`src/rtl/key_debounce8.sv`:
```
// Synchronise, debounce and edge-detect eight active-low key lines for the priority encoder.
// Define KEY_REPEAT_EN to add auto-repeat press strobes while keys stay held.
module key_debounce8 #(
    parameter int TICK_DIV     = 50000,
    parameter int STABLE_TICKS = 4,
    parameter int REPEAT_TICKS = 250
) (
    input  logic       clk,
    input  logic       rst_n,
    input  logic [7:0] key_raw_n,
    input  logic       en_n,
    output logic [7:0] key_n,
    output logic       enc_sel_n,
    output logic       press_pulse,
    output logic       release_pulse,
    output logic [7:0] press_mask
);

    localparam int              DIV_W       = (TICK_DIV > 1) ? $clog2(TICK_DIV) : 1;
    localparam logic [DIV_W-1:0] DIV_LAST   = DIV_W'(TICK_DIV - 1);
    localparam logic [3:0]      STABLE_LAST = 4'(STABLE_TICKS - 1);

    if (TICK_DIV < 1 || STABLE_TICKS < 1 || STABLE_TICKS > 15 || REPEAT_TICKS < 1) begin : g_bad_params
        $error("key_debounce8: parameter out of range");
    end

    logic [7:0]       sync1_q;
    logic [7:0]       sync_n_q;
    logic             en1_q;
    logic             enc_sel_n_q;
    logic [DIV_W-1:0] div_q;
    logic             tick;
    logic [3:0]       cnt_q [8];
    logic [3:0]       cnt_d [8];
    logic [7:0]       key_n_q;
    logic [7:0]       key_n_d;
    logic [7:0]       key_prev_q;
    logic [7:0]       fall;
    logic [7:0]       rise;
    logic             rpt_strobe;
    logic [7:0]       rpt_mask;
    logic             press_pulse_q;
    logic             release_pulse_q;
    logic [7:0]       press_mask_q;

    assign tick = (div_q == DIV_LAST);

    always_comb begin
        key_n_d = key_n_q;
        cnt_d   = cnt_q;
        if (tick) begin
            for (int i = 0; i < 8; i++) begin
                if (sync_n_q[i] == key_n_q[i]) begin
                    cnt_d[i] = 4'd0;
                end else if (cnt_q[i] == STABLE_LAST) begin
                    key_n_d[i] = sync_n_q[i];
                    cnt_d[i]   = 4'd0;
                end else begin
                    cnt_d[i] = cnt_q[i] + 4'd1;
                end
            end
        end
    end

    always_ff @(posedge clk or negedge rst_n) begin
        if (!rst_n) begin
            sync1_q     <= 8'hFF;
            sync_n_q    <= 8'hFF;
            en1_q       <= 1'b1;
            enc_sel_n_q <= 1'b1;
            div_q       <= '0;
            key_n_q     <= 8'hFF;
            for (int i = 0; i < 8; i++) begin
                cnt_q[i] <= 4'd0;
            end
        end else begin
            sync1_q     <= key_raw_n;
            sync_n_q    <= sync1_q;
            en1_q       <= en_n;
            enc_sel_n_q <= en1_q;
            div_q       <= tick ? '0 : div_q + DIV_W'(1);
            key_n_q     <= key_n_d;
            cnt_q       <= cnt_d;
        end
    end

    // Edges are taken against a one-cycle-old copy so strobes trail key_n by exactly one cycle.
    assign fall = key_prev_q & ~key_n_q;
    assign rise = ~key_prev_q & key_n_q;

`ifdef KEY_REPEAT_EN
    localparam int               RPT_W    = (REPEAT_TICKS > 1) ? $clog2(REPEAT_TICKS) : 1;
    localparam logic [RPT_W-1:0] RPT_LAST = RPT_W'(REPEAT_TICKS - 1);

    logic [RPT_W-1:0] rpt_cnt_q;
    logic             rpt_run_q;
    logic             rpt_hit_q;
    logic             fall_now;

    // Counting restarts at the tick a key falls, so repeats land REPEAT_TICKS ticks after the first strobe.
    assign fall_now = |(key_n_q & ~key_n_d);

    always_ff @(posedge clk or negedge rst_n) begin
        if (!rst_n) begin
            rpt_cnt_q <= '0;
            rpt_run_q <= 1'b0;
            rpt_hit_q <= 1'b0;
        end else begin
            rpt_hit_q <= 1'b0;
            if (key_n_d == 8'hFF) begin
                rpt_cnt_q <= '0;
                rpt_run_q <= 1'b0;
            end else if (fall_now) begin
                rpt_cnt_q <= '0;
                rpt_run_q <= ~enc_sel_n_q;
            end else if (tick && rpt_run_q) begin
                if (rpt_cnt_q == RPT_LAST) begin
                    rpt_cnt_q <= '0;
                    rpt_hit_q <= ~enc_sel_n_q;
                end else begin
                    rpt_cnt_q <= rpt_cnt_q + RPT_W'(1);
                end
            end
        end
    end

    assign rpt_strobe = rpt_hit_q && (key_n_q != 8'hFF);
    assign rpt_mask   = rpt_strobe ? ~key_n_q : 8'h00;
`else
    assign rpt_strobe = 1'b0;
    assign rpt_mask   = 8'h00;
`endif

    // Gate on en1_q, the value enc_sel_n takes this edge, so strobes never overlap a disabled cycle.
    always_ff @(posedge clk or negedge rst_n) begin
        if (!rst_n) begin
            key_prev_q      <= 8'hFF;
            press_pulse_q   <= 1'b0;
            release_pulse_q <= 1'b0;
            press_mask_q    <= 8'h00;
        end else begin
            key_prev_q      <= key_n_q;
            press_pulse_q   <= ~en1_q & ((|fall) | rpt_strobe);
            release_pulse_q <= ~en1_q & (|rise);
            press_mask_q    <= en1_q ? 8'h00 : (fall | rpt_mask);
        end
    end

    assign key_n         = key_n_q;
    assign enc_sel_n     = enc_sel_n_q;
    assign press_pulse   = press_pulse_q;
    assign release_pulse = release_pulse_q;
    assign press_mask    = press_mask_q;

endmodule

```
`config.mk`:
```
export PLATFORM = asap7
export DESIGN_NAME = key_debounce8
export DESIGN_NICKNAME = d
export VERILOG_FILES = /design/src/rtl/key_debounce8.sv
export SDC_FILE = /design/constraint.sdc
export NUM_CORES = 1
export LEC_CHECK = 0
export BUFFER_PORTS_ARGS = -buffer_cell BUFx4_ASAP7_75t_R
export CAP_MARGIN = 20
export CORE_MARGIN = 1
export CORE_UTILIZATION = 29
export CORNER = TC
export CTS_CLUSTER_DIAMETER = 25
export CTS_CLUSTER_SIZE = 25
export DETAILED_ROUTE_END_ITERATION = 10
export GPL_TIMING_DRIVEN = 0
export HOLD_SLACK_MARGIN = 10.0
export PLACE_DENSITY_LB_ADDON = 0.2
export SLEW_MARGIN = 5
export SYNTH_ARGS = -nofsm -noshare
export SYNTH_HDL_FRONTEND = slang
export SYNTH_SLANG_ARGS = --single-unit
```
`constraint.sdc`:
```
# times in ps, capacitances in fF
create_clock -name clk -period 400 [get_ports clk]
set_input_delay 120 -clock clk [delete_from_list [all_inputs] [get_ports clk]]
set_output_delay 120 -clock clk [all_outputs]
set_load 1 [all_outputs]
```
==> results of run 1 <==
[worst register-to-register path, delay by kind of cell, from the launching register on]
kind,cells,stage delay (ps)
AO/OA/AOI/OAI,1,27
buffers and inverters,2,70
flip-flops,1,88
AND/OR/NAND/NOR,2,103
[power breakdown]
part,switching [mW],internal (mW),total [mW]
sequential,0.00147,0.164,0.165
combinational,0.0154,0.00593,0.0214
clock,0.0912,0.0658,0.157
total,0.108,0.235,0.344
[final cells by class]
| class | count | area share |
|---|---|---|
| Buffer | 24 | 0.0273 |
| Clock buffer | 13 | 0.0175 |
| Clock inverter | 3 | 0.00307 |
| Inverter | 76 | 0.0412 |
| Multi-Input combinational cell | 257 | 0.351 |
| Sequential cell | 92 | 0.433 |
| Tap cell | 112 | 0.0405 |
| Tie cell | 92 | 0.0499 |
| Timing Repair Buffer | 29 | 0.0367 |
[kinds of logic (layout without fill, tap and decap cells)]
kind of cell | after synthesis | after routing | synth area share
flip-flops | 92 | 92 | 0.507
other | 1 | 92 | 0.000636
AND/OR/NAND/NOR | 153 | 153 | 0.218
buffers and inverters | 100 | 145 | 0.0804
XOR/XNOR | 16 | 16 | 0.0378
AO/OA/AOI/OAI | 88 | 88 | 0.156
[metrics by stage]
stage                     instance area, um2  utilization  std cells  hold WS [ps]
after floorplan                         72.7            -        541          46.6
after global placement                  79.0        0.340        682          47.0
after detailed placement                79.0        0.340        682          47.3
after CTS                               80.6        0.348        698          43.7
after global routing                    80.6        0.348        698          43.9
final                                   80.6        0.348        698          42.7
[flip-flops by register name, indices dropped and copies added, names as in the netlist, 8 cells and up]
name and count:
cnt_q 32, sync_n_q 8, div_q 16, press_mask 8
key_n 8, key_prev_q 8, sync1_q 8
[how the worst max path moves through the flow]
stage                               from               endpoint  slack, ps  cells past startpoint
floorplan             div_q[0]$_DFF_PN0_    div_q[13]$_DFF_PN0_        120                      5
global placement      div_q[6]$_DFF_PN0_  cnt_q[17]$_DFFE_PN0P_        107                      5
detailed placement    div_q[6]$_DFF_PN0_  cnt_q[13]$_DFFE_PN0P_        102                      5
CTS                 key_n[5]$_DFFE_PN1P_               key_n[5]         62                      2
global route        key_n[5]$_DFFE_PN1P_               key_n[5]         56                      2
finish              key_n[5]$_DFFE_PN1P_               key_n[5]         69                      2
[cell usage after synthesis, drive strengths merged]
cell / instances
AND2: 17
AND3: 31
AND4: 18
AND5: 15
AO21: 39
AO22: 10
AO221: 4
AOI21: 7
BUF: 24
DFFASRHQN: 92
INV: 76
NAND2: 4
NOR2: 13
NOR3: 4
OA21: 10
OA31: 14
OAI21: 4
OR2: 3
OR3: 13
OR4: 30
OR5: 5
TIEHI: 1
XNOR2: 3
XOR2: 13
[per-layer routing]
metal,vias up,track usage,wire length [um]
M6,0,0,0
M7,-,0,0
M5,0,0.0169,36
M1,1743,-,-
M2,2746,0.140,605
M4,34,0.0145,82
M3,205,0.122,740
==> reports/metrics.yaml, run 1 <==
clock_tree:
  root_buffer: "BUFx4"
  path_clk_slew_ps: 27
  cts.sinks: 92
  postCtsSetupBuffers: 0
  worstSkewPairLatency_ps: 66
  cts_buffer_depth: 2
  cts_tree: "built"
  cts_made_buffers: 9
  hold_buffers: 0
  ctsResizeCount: 0
  htree_levels: 3
sta:
  final.setup.tns_ps: 0
  relSlewSlack: 0.142
  finalHoldViolCount: 0
  tightest_slew_ps: 274
  rsz0062_at_grt: "no"
  slew_violations: 0
  fin_crit_ps: 331
  setup_viol_count_final: 0
  final.setup.worst_slack_ps: 68.7
  finalClockSkew_ps: 4.55
  finalCritPeriodShare: 0.828
  max_freq_ghz: 3.02
die:
  rows: 56
  dieArea_um2: 303
  ios: 30
  initial_core_util: 0.296
  core-area_um2: 232
  die_h_um: 17.4
  die_w_um: 17.4
power_and_ir_drop:
  power_density_nw_per_um2: 4260
  power.total_mw: 0.344
  p_leak_nw: 57.1
  ir_worst_vdd_uv: 2110
worst_setup_path:
  critPathKind: "reg2out"
  r2r-start: "div_q[6]$_DFF_PN0_"
  cpMaxStageDelayCell: "DFFASRHQNx1"
  critPathArrivalTime_ps: 211
  r2r_slack_ps: 95
  timing.rr.end: "cnt_q[13]$_DFFE_PN0P_"
  rr_worst_depth: 5
  crit_path_start_kind: "flip-flop"
  required_ps: 280
  critical-path-top-delay-family: "flip-flops"
  endpoint_kind: "output port"
  critPathBufInv: 2
  max_stage_delay_ps: 86
  cp_cell_sequence: "INVx1 > BUFx4"
  path_max_fanout: 5
synthesis:
  ys_seq_area_frac: 0.507
  synth.top_cell.area_share: 0.507
  ys_ff_latch: 92
  postSynthCellCount: 450
  synth.avg_cell_area_um2: 0.153
  synth.largest_area_cell: "DFFASRHQNx1"
  synth_area_leaders: "DFFASRHQNx1 51%, AO21x1 5.0%, INVx1 4.8%"
  synth_cell_type_count: 30
  syn_area_um2: 68.7
  yosys_warnings: 1
place:
  dp_hpwl_um: 995
  globalplace.congestion: 0.555
  io_buffers: 29
  pre_cts_slack_ps: 102
final_layout:
  multiInputGateArea_um2: 28.3
  nets: 592
  layout-drive-gt1-share: 0.225
  num-fill-cells: 1114
  synthToLayoutAreaGrowth_pct: 17.3
  regArea_um2: 34.9
  final_cell_mix: "92 x DFFASRHQNx1, 92 x TIEHIx1, 76 x INVx1"
  diodes: 0
min_path:
  whs_path_depth: 1
  hold_class: "reg2reg"
  min_from: "sync1_q[5]$_DFF_PN1_"
  whs_endpoint: "sync_n_q[5]$_DFF_PN1_"
detailed_routing:
  post-route-drc-count: 0
  drt_wl_total_mm: 1.46
  drtIter0Drc: 155
  vias: 4728
  wl_per_cell_um: 2.10
  antenna_left: 0
  dr.pass1.iters: 3
  via_per_inst: 6.77
global_routing:
  first_global_vias: 4355
  grtUsageTotal: 0.0603
  grt_pass1_wl_mm: 2.29
  grt_overflow: 0
  grt_start_max_net_pins: 93
run:
  drv_cap: 0
status:
  outcome: "finished clean"
No activity file was read; power rests on OpenSTA's default activity.
==> run 2, diff against run 1 <==
==> constraint.sdc (replaced) <==
# times in ps, capacitances in fF
create_clock -name clk -period 265 [get_ports clk]
set_input_delay 79.5 -clock clk [delete_from_list [all_inputs] [get_ports clk]]
set_output_delay 79.5 -clock clk [all_outputs]
set_load 1 [all_outputs]
==> reports/metrics.yaml, run 2 (synthesized netlist as in run 1, its figures left out) <==
clock_tree:
  cts.sinks: 92  # unchanged
  cts_tree: "built"  # unchanged
  cts_made_buffers: 9  # unchanged
  hold_buffers: 0  # unchanged
  htree_levels: 3  # unchanged
  path_clk_slew_ps: 28  # was 27 ps
  root_buffer: "BUFx4"  # unchanged
  cts_buffer_depth: 2  # unchanged
  worstSkewPairLatency_ps: 66  # about the same
sta:
  max_freq_ghz: 3.68
  tightest_slew_ps: 326  # was 274 ps
  finalCritPeriodShare: 1.03
  relSlewSlack: -0.0178  # was 0.142
  final.setup.worst_slack_ps: -6.81  # was 68.7 ps
  slew_violations: 13  # was 0
  setup_viol_count_final: 20  # was 0
  fin_crit_ps: 272
  rsz0062_at_grt: "yes"  # was no
  finalHoldViolCount: 0  # unchanged
  finalClockSkew_ps: 4.72  # was 4.55 ps
  holdWs_ps: 17.4  # was 42.7 ps
run:
  drv_cap: 0  # unchanged
detailed_routing:
  wl_per_cell_um: 2.14  # was 2.10 um
  dr.pass1.iters: 4  # was 3
  drt_wl_total_mm: 1.60  # was 1.46 mm
  post-route-drc-count: 0  # unchanged
  vias: 5064  # was 4728
  via_per_inst: 6.79  # was 6.77
  drtIter0Drc: 81  # was 155
  antenna_left: 0  # unchanged
die:
  ios: 30  # unchanged
  die_w_um: 17.4  # unchanged
  die_h_um: 17.4  # unchanged
  core-area_um2: 232  # unchanged
  rows: 56  # unchanged
  initial_core_util: 0.296  # unchanged
  dieArea_um2: 303  # unchanged
worst_setup_path:
  crit_path_start_kind: "flip-flop"  # unchanged
  critPathKind: "reg2reg"  # was reg2out
  endpoint_kind: "flip-flop"  # was output port
  critPathArrivalTime_ps: 320  # was 211 ps
  required_ps: 313  # was 280 ps
  path_max_fanout: 10  # was 5
global_routing:
  grtUsageTotal: 0.0639  # was 0.0603
  grt_pass1_wl_mm: 2.43  # was 2.29 mm
  grt_start_max_net_pins: 93  # unchanged
  grt_overflow: 0  # unchanged
  first_global_vias: 4666  # was 4355
place:
  dpl_cell_area_um2: 79.1  # was 79.0 um2
  pre_cts_slack_ps: -33.0  # was 102 ps
  io_buffers: 29  # unchanged
  dp_hpwl_um: 981  # was 995 um
  globalplace.congestion: 0.566  # was 0.555
  dp_cells: 682  # unchanged
status:
  outcome: "finished, violations left"  # was finished clean
  violations: "max-slew violations, negative setup slack"
final_layout:
  largest_reg_flops: 32  # unchanged
  fin_area_um2: 87.1  # was 80.6 um2
  final_cell_mix: "92 x DFFASRHQNx1, 92 x TIEHIx1, 69 x INVx1"  # was 92 x DFFASRHQNx1, 92 x TIEHIx1, 76 x INVx1
  layout-drive-gt1-share: 0.301  # was 0.225
  stdcell_count: 746  # was 698
  synthToLayoutAreaGrowth_pct: 26.7  # was 17.3%
  reg_top3: "cnt_q x32, div_q x16"  # unchanged
  nets: 641  # was 592
  diodes: 0  # unchanged
  regMostFlops: "cnt_q"  # unchanged
power_and_ir_drop:
  ir_worst_vdd_uv: 3190  # was 2110 uV
  p_leak_nw: 73.8  # was 57.1 nW
  power_density_nw_per_um2: 5990  # was 4260 nW/um2
min_path:
  hold_class: "in2reg"  # was reg2reg
## run 2: cell types whose count changed in the layout (fill, tap and decap cells not counted), moves of 7 or more
| cell | before | now |
|---|---|---|
| BUFx3 | 6 | 46 |
| BUFx6f | 5 | 21 |
| BUFx4 | 38 | 30 |
| BUFx4f | 0 | 10 |
| INVx1 | 76 | 69 |
| INVx2 | 0 | 7 |
| BUFx2 | 15 | 3 |
## run 2: power by group
part | switching [mW] | internal [mW] | total (mW)
clock network | 0.139 | 0.101 | 0.240
logic | 0.0234 | 0.00895 | 0.0324
registers | 0.00223 | 0.247 | 0.249
total | 0.164 | 0.358 | 0.522
## run 2: worst paths after layout
kind	endpoint	depth (start not counted)	startpoint	slack, ps
min in group asynchronous	div_q[5]$_DFF_PN0_	1	rst_n	49
min reg2reg	sync_n_q[5]$_DFF_PN1_	1	sync1_q[5]$_DFF_PN1_	42
max	key_n[7]$_DFFE_PN1P_	7	div_q[11]$_DFF_PN0_	-7
min	sync1_q[7]$_DFF_PN1_	1	key_raw_n[7]	17
max reg2reg	key_n[7]$_DFFE_PN1P_	7	div_q[11]$_DFF_PN0_	-7
max in group asynchronous	key_n[0]$_DFFE_PN1P_	1	rst_n	49
## run 2: stage by stage
step	util	TNS, ps	total power, mW
final	0.376	-59.1	0.522
after global routing	0.376	-288	0.544
after detailed placement	0.341	-911	0.290
after floorplan	-	-13.7	0.275
after global placement	0.341	-875	0.290
after CTS	0.366	-105	0.530
## run 2: cell type report
| type | instances | area [um2] |
|---|---|---|
| buffer | 24 | 3.32 |
| clock buffer | 12 | 1.40 |
| clock inverter | 3 | 0.233 |
| fill | 1136 | 145 |
| inverter | 76 | 3.43 |
| multi-input combinational | 257 | 28.8 |
| sequential | 92 | 34.9 |
| tap | 112 | 3.27 |
| tie | 92 | 4.02 |
| timing repair buffer | 78 | 7.74 |
## run 2: critical path, cell delays in order (launching register included)
cell         delay [ps]
DFFASRHQNx1          62
BUFx6f               20
NAND2x1               8
OR5x1                51
BUFx6f               25
BUFx12f              22
OR5x1                50
AOI21x1              14
## run 2: what timing repair did
action,4_1_cts,5_1_grt
cloned,2,3
endpoints found under the hold margin,0,0
pin swaps,7,20
endpoints found under the setup margin,55,49
setup buffers,33,11
resized for setup,28,38
## run 2: metal layers
layer / vias to the layer above / global-route usage / wire length [um]
M4: 36 / 0.0174 / 110
M2: 2915 / 0.143 / 603
M6: 0 / 0 / 0
M5: 0 / 0.0141 / 34
M3: 272 / 0.136 / 847
M1: 1841 / - / -
M7: - / 0 / 0
==> run 3, diff against run 2 <==
--- a/config.mk
+++ b/config.mk
@@ -16,6 +16,7 @@
 export GPL_TIMING_DRIVEN = 0
 export HOLD_SLACK_MARGIN = 10.0
 export PLACE_DENSITY_LB_ADDON = 0.2
+export SETUP_SLACK_MARGIN = 10.0
 export SLEW_MARGIN = 5
 export SYNTH_ARGS = -nofsm -noshare
 export SYNTH_HDL_FRONTEND = slang
==> reports/metrics.yaml, run 3 (synthesized netlist as in run 1, its figures left out) <==
detailed_routing:
  vias: 5153  # was 5064
  via_per_inst: 6.63  # was 6.79
  drtIter0Drc: 123  # was 81
  post-route-drc-count: 0  # unchanged
  drt_wl_total_mm: 1.65  # was 1.60 mm
  dr.pass1.iters: 3  # was 4
  wl_per_cell_um: 2.12  # was 2.14 um
  antenna_left: 0  # unchanged
global_routing:
  grt_start_max_net_pins: 93  # unchanged
  first_global_vias: 4689  # was 4666
  grt_pass1_wl_mm: 2.52  # was 2.43 mm
  grt_overflow: 0  # unchanged
  grtUsageTotal: 0.0667  # was 0.0639
final_layout:
  largest_reg_flops: 32  # unchanged
  reg_top3: "cnt_q x32, div_q x16"  # unchanged
  layout-drive-gt1-share: 0.335  # was 0.301
  nets: 671  # was 641
  final_core_util: 0.398  # was 0.376
  synthToLayoutAreaGrowth_pct: 34.4  # was 26.7%
  final_cell_mix: "92 x DFFASRHQNx1, 92 x TIEHIx1, 70 x INVx1"  # was 92 x DFFASRHQNx1, 92 x TIEHIx1, 69 x INVx1
  diodes: 0  # unchanged
  num-fill-cells: 1155  # was 1136
  regMostFlops: "cnt_q"  # unchanged
die:
  dieArea_um2: 303  # unchanged
  die_h_um: 17.4  # unchanged
  core-area_um2: 232  # unchanged
  initial_core_util: 0.296  # unchanged
  die_w_um: 17.4  # unchanged
  rows: 56  # unchanged
  ios: 30  # unchanged
sta:
  final.setup.tns_ps: -265  # was -59.1 ps
  finalHoldViolCount: 0  # unchanged
  final.setup.worst_slack_ps: -16.7  # was -6.81 ps
  rsz0062_at_grt: "yes"  # unchanged
  tightest_slew_ps: 59.8  # was 326 ps
  fin_crit_ps: 282  # was 272 ps
  relSlewSlack: 0.813  # was -0.0178
  max_freq_ghz: 3.55  # was 3.68 GHz
  finalCritPeriodShare: 1.06  # was 1.03
  finalClockSkew_ps: 5.79  # was 4.72 ps
  setup_viol_count_final: 36  # was 20
  slew_violations: 0  # was 13
min_path:
  whs_endpoint: "sync1_q[3]$_DFF_PN1_"  # was sync1_q[7]$_DFF_PN1_
  whs_path_depth: 1  # unchanged
  hold_class: "in2reg"  # unchanged
  min_from: "key_raw_n[3]"  # was key_raw_n[7]
worst_setup_path:
  critPathArrivalTime_ps: 331  # was 320 ps
  rr_worst_depth: 7  # unchanged
  cpMaxStageDelayCell: "DFFASRHQNx1"  # unchanged
  r2r-start: "div_q[5]$_DFF_PN0_"  # was div_q[11]$_DFF_PN0_
  cp_cell_sequence: "BUFx6f > NAND2x1 > OR5x1 > BUFx6f > BUFx12f > OR5x1 > AOI21x1"  # unchanged
  critical-path-top-delay-family: "simple AND/OR/NAND/NOR gates"  # unchanged
  critPathBufInv: 3  # unchanged
  endpoint_kind: "flip-flop"  # unchanged
  required_ps: 315  # was 313 ps
  critPathKind: "reg2reg"  # unchanged
  path_max_fanout: 6  # was 10
  max_stage_delay_ps: 63  # was 62 ps
  timing.rr.end: "key_n[7]$_DFFE_PN1P_"  # unchanged
  r2r_slack_ps: -17  # was -7 ps
  crit_path_start_kind: "flip-flop"  # unchanged
clock_tree:
  root_buffer: "BUFx4"  # unchanged
  cts.sinks: 92  # unchanged
  cts_made_buffers: 9  # unchanged
  worstSkewPairLatency_ps: 69  # was 66 ps
  path_clk_slew_ps: 32  # was 28 ps
  cts_tree: "built"  # unchanged
  htree_levels: 3  # unchanged
  cts_buffer_depth: 2  # unchanged
status:
  outcome: "finished, violations left"  # unchanged
  violations: "negative setup slack"  # was max-slew violations, negative setup slack
power_and_ir_drop:
  internal_power_mw: 0.339  # was 0.358 mW
  ir_worst_vdd_uv: 2860  # was 3190 uV
  p_sw_frac: 0.348  # was 0.315
  p_leak_nw: 85.0  # was 73.8 nW
  combPwrFrac: 0.074  # was 0.062
  p_switching_mw: 0.181  # was 0.164 mW
  power_density_nw_per_um2: 5640  # was 5990 nW/um2
  p_seq_frac: 0.478  # about the same
  power.share.clock: 0.448  # was 0.460
place:
  dp_hpwl_um: 990  # was 981 um
  io_buffers: 29  # unchanged
  globalplace.congestion: 0.571  # was 0.566
run:
  drv_cap: 0  # unchanged
-- run 3: cell count changes in the layout (fill, tap and decap cells not counted), sizes merged --
cell / before / now
BUF: 114 / 142
CKINVDC: 0 / 2
INV: 79 / 80
-- run 3: how the worst max path moves through the flow --
stage / end / slack, ps / cells after the start / start
after detailed placement: key_n[7]$_DFFE_PN1P_ / -25 / 5 / div_q[0]$_DFF_PN0_
final: key_n[7]$_DFFE_PN1P_ / -17 / 7 / div_q[5]$_DFF_PN0_
after global routing: key_n[7]$_DFFE_PN1P_ / -21 / 7 / div_q[5]$_DFF_PN0_
after CTS: key_n[7]$_DFFE_PN1P_ / -13 / 7 / div_q[5]$_DFF_PN0_
after floorplan: div_q[13]$_DFF_PN0_ / -9 / 5 / div_q[4]$_DFF_PN0_
after global placement: key_n[7]$_DFFE_PN1P_ / -26 / 5 / div_q[0]$_DFF_PN0_
-- run 3: worst reg2reg max path, delay by kind of cell, from the launching register on --
| family | cells | stage delay (ps) |
|---|---|---|
| and+or+nand+nor | 3 | 112 |
| AOI/OAI and AO/OA | 1 | 14 |
| DFF | 1 | 63 |
| buffers and inverters | 3 | 73 |
-- run 3: layout make-up --
type / instances / area [um2] / area share
tie: 92 / 4.02 / 0.0436
inverter: 76 / 3.41 / 0.0369
multi-input combinational: 257 / 29.1 / 0.315
timing repair buffer: 108 / 12.1 / 0.131
clock buffer: 10 / 0.991 / 0.0107
clock inverter: 6 / 0.977 / 0.0106
tap: 112 / 3.27 / 0.0354
buffer: 24 / 3.66 / 0.0396
sequential: 92 / 34.9 / 0.378
-- run 3: timing repair --
action,CTS,global route
endpoints found under the hold margin,0,14
pin swaps,28,20
hold buffers,0,8
gates resized for setup,73,23
gates cloned,8,1
endpoints found under the setup margin,57,60
setup buffers,51,13
-- run 3: layer usage --
layer  vias to the layer above  track usage  wire length (um)
M5                           0       0.0166                42
M2                        2942        0.147               631
M7                           -            0                 0
M6                           0            0                 0
M1                        1901            -                 -
M4                          50       0.0182               112
M3                         260        0.142               862
-- run 3: metrics by stage --
step / setup WS, ps / instances / hold WS, ps / area [um2] / power, mW
after detailed placement: -25.3 / 682 / 47.2 / 79.2 / 0.290
after global routing: -20.7 / 777 / 10.3 / 92.4 / 0.542
after CTS: -13.2 / 757 / 12.0 / 89.0 / 0.519
final: -16.7 / 777 / 16.0 / 92.4 / 0.521
after global placement: -26.0 / 682 / 47.0 / 79.2 / 0.289
after floorplan: -9.04 / 541 / 46.6 / 73.0 / 0.275
-- run 3: power by group through the flow --
stage / combinational (mW) / sequential [mW] / clock (mW)
floorplan: 0.0174 / 0.257 / 0
global placement: 0.0319 / 0.258 / 0
detailed placement: 0.0320 / 0.258 / 0
CTS: 0.0321 / 0.249 / 0.238
global route: 0.0412 / 0.249 / 0.252
finish: 0.0385 / 0.249 / 0.233
